==> src/rtl/idct8_rows.sv <==
`default_nettype none
// +--------------------------------------------------------------------------+
// | idct8_rows : sequenced 8-point inverse DCT, one output pair per cycle    |
// | Rev 1.0                                                                  |
// +--------------------------------------------------------------------------+
module idct8_rows #(
  parameter int DW    = 24,
  parameter int ACC_W = 36
) (
  input  logic          clk,
  input  logic          rst,
  input  logic          start,
  input  logic [DW-1:0] y0,
  input  logic [DW-1:0] y1,
  input  logic [DW-1:0] y2,
  input  logic [DW-1:0] y3,
  input  logic [DW-1:0] y4,
  input  logic [DW-1:0] y5,
  input  logic [DW-1:0] y6,
  input  logic [DW-1:0] y7,
  output logic [DW-1:0] x0,
  output logic [DW-1:0] x1,
  output logic [DW-1:0] x2,
  output logic [DW-1:0] x3,
  output logic [DW-1:0] x4,
  output logic [DW-1:0] x5,
  output logic [DW-1:0] x6,
  output logic [DW-1:0] x7,
  output logic          busy,
  output logic          done,
  output logic          ovf
);

  typedef enum logic [1:0] {
    S_IDLE = 2'd0,
    S_RUN  = 2'd1,
    S_FIN  = 2'd2
  } state_t;

  localparam logic signed [ACC_W-1:0] c_RND  = ACC_W'(128);
  localparam logic signed [ACC_W-1:0] c_SMAX = {{(ACC_W-DW+1){1'b0}}, {(DW-1){1'b1}}};
  localparam logic signed [ACC_W-1:0] c_SMIN = {{(ACC_W-DW+1){1'b1}}, {(DW-1){1'b0}}};

  state_t                   r_state, w_state_nxt;
  logic [1:0]               r_cnt;
  logic [DW-1:0]            r_y [8];
  logic [DW-1:0]            r_x [8];
  logic signed [ACC_W-1:0]  r_e, r_o;
  logic signed [8:0]        w_ce [4];
  logic signed [8:0]        w_co [4];
  logic signed [ACC_W-1:0]  w_pe [4];
  logic signed [ACC_W-1:0]  w_po [4];
  logic signed [ACC_W-1:0]  w_esum, w_osum, w_sum, w_dif;
  logic [DW:0]              w_lo, w_hi;
  logic [2:0]               w_pn;
  logic                     w_accept, w_wr;

  // Round half-up, then clamp; MSB of the result flags a clamp.
  function automatic logic [DW:0] rnd_sat(input logic signed [ACC_W-1:0] s);
    logic signed [ACC_W-1:0] r;
    r = (s + c_RND) >>> 8;
    if (r > c_SMAX)      rnd_sat = {1'b1, c_SMAX[DW-1:0]};
    else if (r < c_SMIN) rnd_sat = {1'b1, c_SMIN[DW-1:0]};
    else                 rnd_sat = {1'b0, r[DW-1:0]};
  endfunction

  assign w_accept = (r_state == S_IDLE) && start;
  assign w_wr     = ((r_state == S_RUN) && (r_cnt != 2'd0)) || (r_state == S_FIN);
  // Pair n is written one edge after it was computed; the partner index 7-n is ~n.
  assign w_pn     = (r_state == S_FIN) ? 3'd3 : {1'b0, r_cnt - 2'd1};

  // Cosine sign/magnitude pattern for output pair cnt.
  always_comb begin
    w_ce = '{9'sd91, 9'sd118, 9'sd91, 9'sd49};
    w_co = '{9'sd126, 9'sd106, 9'sd71, 9'sd25};
    case (r_cnt)
      2'd1: begin
        w_ce = '{9'sd91, 9'sd49, -9'sd91, -9'sd118};
        w_co = '{9'sd106, -9'sd25, -9'sd126, -9'sd71};
      end
      2'd2: begin
        w_ce = '{9'sd91, -9'sd49, -9'sd91, 9'sd118};
        w_co = '{9'sd71, -9'sd126, 9'sd25, 9'sd106};
      end
      2'd3: begin
        w_ce = '{9'sd91, -9'sd118, 9'sd91, -9'sd49};
        w_co = '{9'sd25, -9'sd71, 9'sd106, -9'sd126};
      end
      default: ;
    endcase
  end

  for (genvar i = 0; i < 4; i++) begin : g_mac
    logic signed [ACC_W-1:0] w_ye, w_yo, w_ke, w_ko;
    assign w_ye    = {{(ACC_W-DW){r_y[2*i][DW-1]}}, r_y[2*i]};
    assign w_yo    = {{(ACC_W-DW){r_y[2*i+1][DW-1]}}, r_y[2*i+1]};
    assign w_ke    = {{(ACC_W-9){w_ce[i][8]}}, w_ce[i]};
    assign w_ko    = {{(ACC_W-9){w_co[i][8]}}, w_co[i]};
    assign w_pe[i] = w_ye * w_ke;
    assign w_po[i] = w_yo * w_ko;
  end

  assign w_esum = w_pe[0] + w_pe[1] + w_pe[2] + w_pe[3];
  assign w_osum = w_po[0] + w_po[1] + w_po[2] + w_po[3];
  assign w_sum  = r_e + r_o;
  assign w_dif  = r_e - r_o;
  assign w_lo   = rnd_sat(w_sum);
  assign w_hi   = rnd_sat(w_dif);

  always_ff @(posedge clk or posedge rst) begin
    if (rst) r_state <= S_IDLE;
    else     r_state <= w_state_nxt;
  end

  always_comb begin
    w_state_nxt = r_state;
    case (r_state)
      S_IDLE:  if (start) w_state_nxt = S_RUN;
      S_RUN:   if (r_cnt == 2'd3) w_state_nxt = S_FIN;
      S_FIN:   w_state_nxt = S_IDLE;
      default: w_state_nxt = S_IDLE;
    endcase
  end

  always_ff @(posedge clk or posedge rst) begin
    if (rst) begin
      r_cnt <= 2'd0;
      r_e   <= '0;
      r_o   <= '0;
      busy  <= 1'b0;
      done  <= 1'b0;
      ovf   <= 1'b0;
      for (int i = 0; i < 8; i++) begin
        r_y[i] <= '0;
        r_x[i] <= '0;
      end
    end else begin
      done <= (r_state == S_FIN);
      if (w_accept) begin
        r_y[0] <= y0; r_y[1] <= y1; r_y[2] <= y2; r_y[3] <= y3;
        r_y[4] <= y4; r_y[5] <= y5; r_y[6] <= y6; r_y[7] <= y7;
        busy   <= 1'b1;
        ovf    <= 1'b0;
        r_cnt  <= 2'd0;
      end
      if (r_state == S_RUN) begin
        r_e   <= w_esum;
        r_o   <= w_osum;
        r_cnt <= r_cnt + 2'd1;
      end
      if (w_wr) begin
        r_x[w_pn]  <= w_lo[DW-1:0];
        r_x[~w_pn] <= w_hi[DW-1:0];
        if (w_lo[DW] || w_hi[DW]) ovf <= 1'b1;
      end
      if (r_state == S_FIN) busy <= 1'b0;
    end
  end

  assign x0 = r_x[0];
  assign x1 = r_x[1];
  assign x2 = r_x[2];
  assign x3 = r_x[3];
  assign x4 = r_x[4];
  assign x5 = r_x[5];
  assign x6 = r_x[6];
  assign x7 = r_x[7];

endmodule
`default_nettype wire

==> config.mk <==
export PLATFORM = asap7
export DESIGN_NAME = idct8_rows
export DESIGN_NICKNAME = d
export VERILOG_FILES = /design/src/rtl/idct8_rows.sv
export SDC_FILE = /design/constraint.sdc
export NUM_CORES = 2
export LEC_CHECK = 0
export ABC_AREA = 0
export BUFFER_PORTS_ARGS = -buffer_cell BUFx2_ASAP7_75t_R
export CAP_MARGIN = 10
export CORE_ASPECT_RATIO = 0.6
export CORE_UTILIZATION = 53
export CORNER = WC
export DETAILED_ROUTE_END_ITERATION = 6
export PLACE_DENSITY = 0.72
export SYNTH_ARGS = -nofsm -noshare
export SYNTH_HDL_FRONTEND = slang
export SYNTH_SLANG_ARGS = --single-unit
==> constraint.sdc <==
# times in ps, capacitances in fF
create_clock -name clk -period 6940 [get_ports clk]
set_input_delay 347 -clock clk [delete_from_list [all_inputs] [get_ports clk]]
set_output_delay 347 -clock clk [all_outputs]
set_load 1 [all_outputs]
==> results.ini <==
[clock_network]
cts.sinks = 463
htree_levels = 1
post-cts-setup-buffer-count = 0
numCtsBuffers = 29
clk_latency_ps = 142
cts_hold_buf = 0
clk_pin_slew_ps = 30
cts_resized = 0
clockBufferDepth = 3
tritoncts = built
cts_root_buf = BUFx16f

[setup_path]
crit_path_frequent_cell = FAx1
r2r_setup_slack_ps = 4673
cp-start-kind = flop
r2r-end = r_o[35]
crit_path_end_kind = flop
critical_path.slowest_cell = FAx1
worstSetupPathType = flop to flop
critPathLaunch = r_cnt[0]
cp.arrival_ps = 2363
worstPathMaxFanout = 76
r2r-start = r_cnt[0]
reg2reg_depth = 33
crit_required_ps = 7036
path_buf_inv = 10
worst_path_largest_cell_delay_ps = 135
crit_family = buffers and inverters

[logic_synthesis]
ys_seq_area_share_pct = 15.3
synthAdderAreaFrac_pct = 20.9
synth-main-ff-cell = DFFASRHQNx1
syn_avg_cell_area_um2 = 0.114
synth_comb_area_leader = compound AO/OA/AOI/OAI gates
synth_area_leader_cell = FAx1
ys_seq_elements = 463
yosys.area_share.simple_pct = 17.5
synthXorXnorAreaFrac_pct = 10.9
synth.area.top_cells = FAx1 (18%), DFFASRHQNx1 (15%), INVx1 (8.2%), XNOR2x2 (6.7%), AO21x1 (6.4%)
synth_warnings = 1
synth_compound_area_share_pct = 22.0
syn-cell-area_um2 = 1150
netlist.area_leader.share_pct = 18.5
synth_cells = 10105
ys_async_sr_fraction_pct = 100
ys_types = 51

[place]
gp_congestion = 0.691
dp_hpwl_um = 25300
portBuffers = 389

[grt]
grt_pass1_vias = 77754
grt_max_degree = 91
busiest_layer = M2
grtUsagem2_pct = 39.3
grt_pass1_wl_um = 46500
grtUsagem4_pct = 8.71
m3_usage_pct = 27.4
grt-ovfl-total = 0
track_usage_pct = 15.6

[worst_hold_path]
whs_path_depth = 1
holdPathEnd = x0[11]
hold_path.startpoint = x0[11]
hold_class = flop to flop

[timing]
timing.fmax_mhz = 441
slew_violations = 5
fin_setup_tns_ps = 0
worst_slew_pin_slew_ps = 324
fin_crit_sh_pct = 32.7
fin_crit_ps = 2267
rsz0062_at_grt = false
maxSlewHeadroom_pct = -1.12
final_hold_viol_count = 0
setup_viol = 0
finClkSkew_ps = 21.3

[detailed_routing]
drt_iter0_drc = 2857
vias = 88602
routedWlPerCell_um = 2.93
routed_via_density = 8.27
first_pass_iters = 5
drc_errors = 0
antenna_left = 0
routed_wirelength_um = 31400

[finish]
diodes = 0
synthToLayoutAreaGrowth_pct = 2.53
fin_nets = 11530
drive_above_1_share_pct = 31.2

[floorplanning]
die-area_um2 = 2370
num_rows = 133
io_pins = 390
core_um2 = 2160
dieHeight_um = 38.1
start_util_pct = 53.3
die_w_um = 62.1

[run_status]
failed_checks = slew limit
status = finished with violations

[run]
maxCapViolations = 0

## layer usage
metal  wire length [um]  vias up
M4                 6600      749
M3                13600     8722
M5                  643       69
M7                    1        -
M2                10400    49767
M1                    -    29293
M6                  111        2
## worst max-delay path by stage
stage | end | slack [ps] | cells past startpoint
after floorplan | busy | 4320 | 1
after CTS | r_o[32] | 4730 | 33
after detailed placement | r_o[32] | 4752 | 33
final | r_o[35] | 4673 | 33
after global routing | r_o[35] | 4637 | 33
after global placement | r_o[32] | 4779 | 33
## cells by family (layout without fill, tap and decap cells)
| kind of cell | count (synthesis) | in the layout |
|---|---|---|
| flops | 463 | 463 |
| other cells | 1 | 463 |
| buf+inv | 2970 | 2721 |
| compound gates | 2362 | 2362 |
| fa+ha+maj | 1251 | 1251 |
| simple gates | 2277 | 2277 |
| xor+xnor | 781 | 781 |
## state kept, by name, summed over array words and instances (netlist names)
| name | count |
|---|---|
| g_mac.w_ye | 96 |
| g_mac.w_yo | 96 |
| r_e | 36 |
| r_o | 36 |
| x0 | 24 |
| x1 | 24 |
| x2 | 24 |
| x3 | 24 |
| x4 | 24 |
| x5 | 24 |
| x6 | 24 |
| x7 | 24 |
| r_cnt | 2 |
| r_state | 2 |
| busy | 1 |
| done | 1 |
| ovf | 1 |
## metrics by stage
stage	util [%]	hold slack (ps)	cell area, um^2	std cells	setup slack [ps]
after floorplan	-	79.8	1170	10567	4320
after global placement	53.8	83.2	1160	10665	4779
after detailed placement	53.8	84.3	1160	10665	4752
after CTS	54.6	84.2	1180	10719	4730
after global routing	54.6	86.1	1180	10719	4637
final	54.6	83.9	1180	10719	4673
## Yosys cell counts (263+ instances only)
cell type,number
BUFx2,808
FAx1,1040
DFFASRHQNx1,463
AO21x1,842
OR2x2,372
NOR2x1,467
XNOR2x2,481
INVx1,2146
AND2x2,426
OR3x1,263
XOR2x2,296
OA21x2,658
NAND2x1,435
## final cells by class
class	count	area [um^2]
repair buffers	520	39.8
clock inverters	23	5.73
clock buffers	31	12.7
flip-flops and latches	463	176
fillers	11277	979
well taps	401	11.7
tie cells	463	20.3
multi-input cells	6671	819
inverters	2147	94.1
## layout by cell type (no fill, tap or decap), types with 97 or more instances in the layout
| cell | netlist | final |
|---|---|---|
| AO21x1 | 842 | 842 |
| OR3x1 | 263 | 263 |
| INVx1 | 2146 | 2141 |
| OAI21x1 | 120 | 120 |
| OA21x2 | 658 | 658 |
| AO32x1 | 164 | 164 |
| XOR2x2 | 296 | 296 |
| TIEHIx1 | 1 | 463 |
| OA211x2 | 119 | 119 |
| NAND2x1 | 435 | 435 |
| AND2x2 | 426 | 426 |
| MAJx2 | 211 | 211 |
| DFFASRHQNx1 | 463 | 463 |
| XNOR2x2 | 481 | 481 |
| AND3x1 | 251 | 251 |
| BUFx2 | 808 | 469 |
| FAx1 | 1040 | 1040 |
| OR2x2 | 372 | 372 |
| AOI21x1 | 97 | 97 |
| NOR2x1 | 467 | 467 |
Power is left out: the tool's default activity adds up to more than one toggle a clock period on the data nets, which glitch-free logic cannot reach.
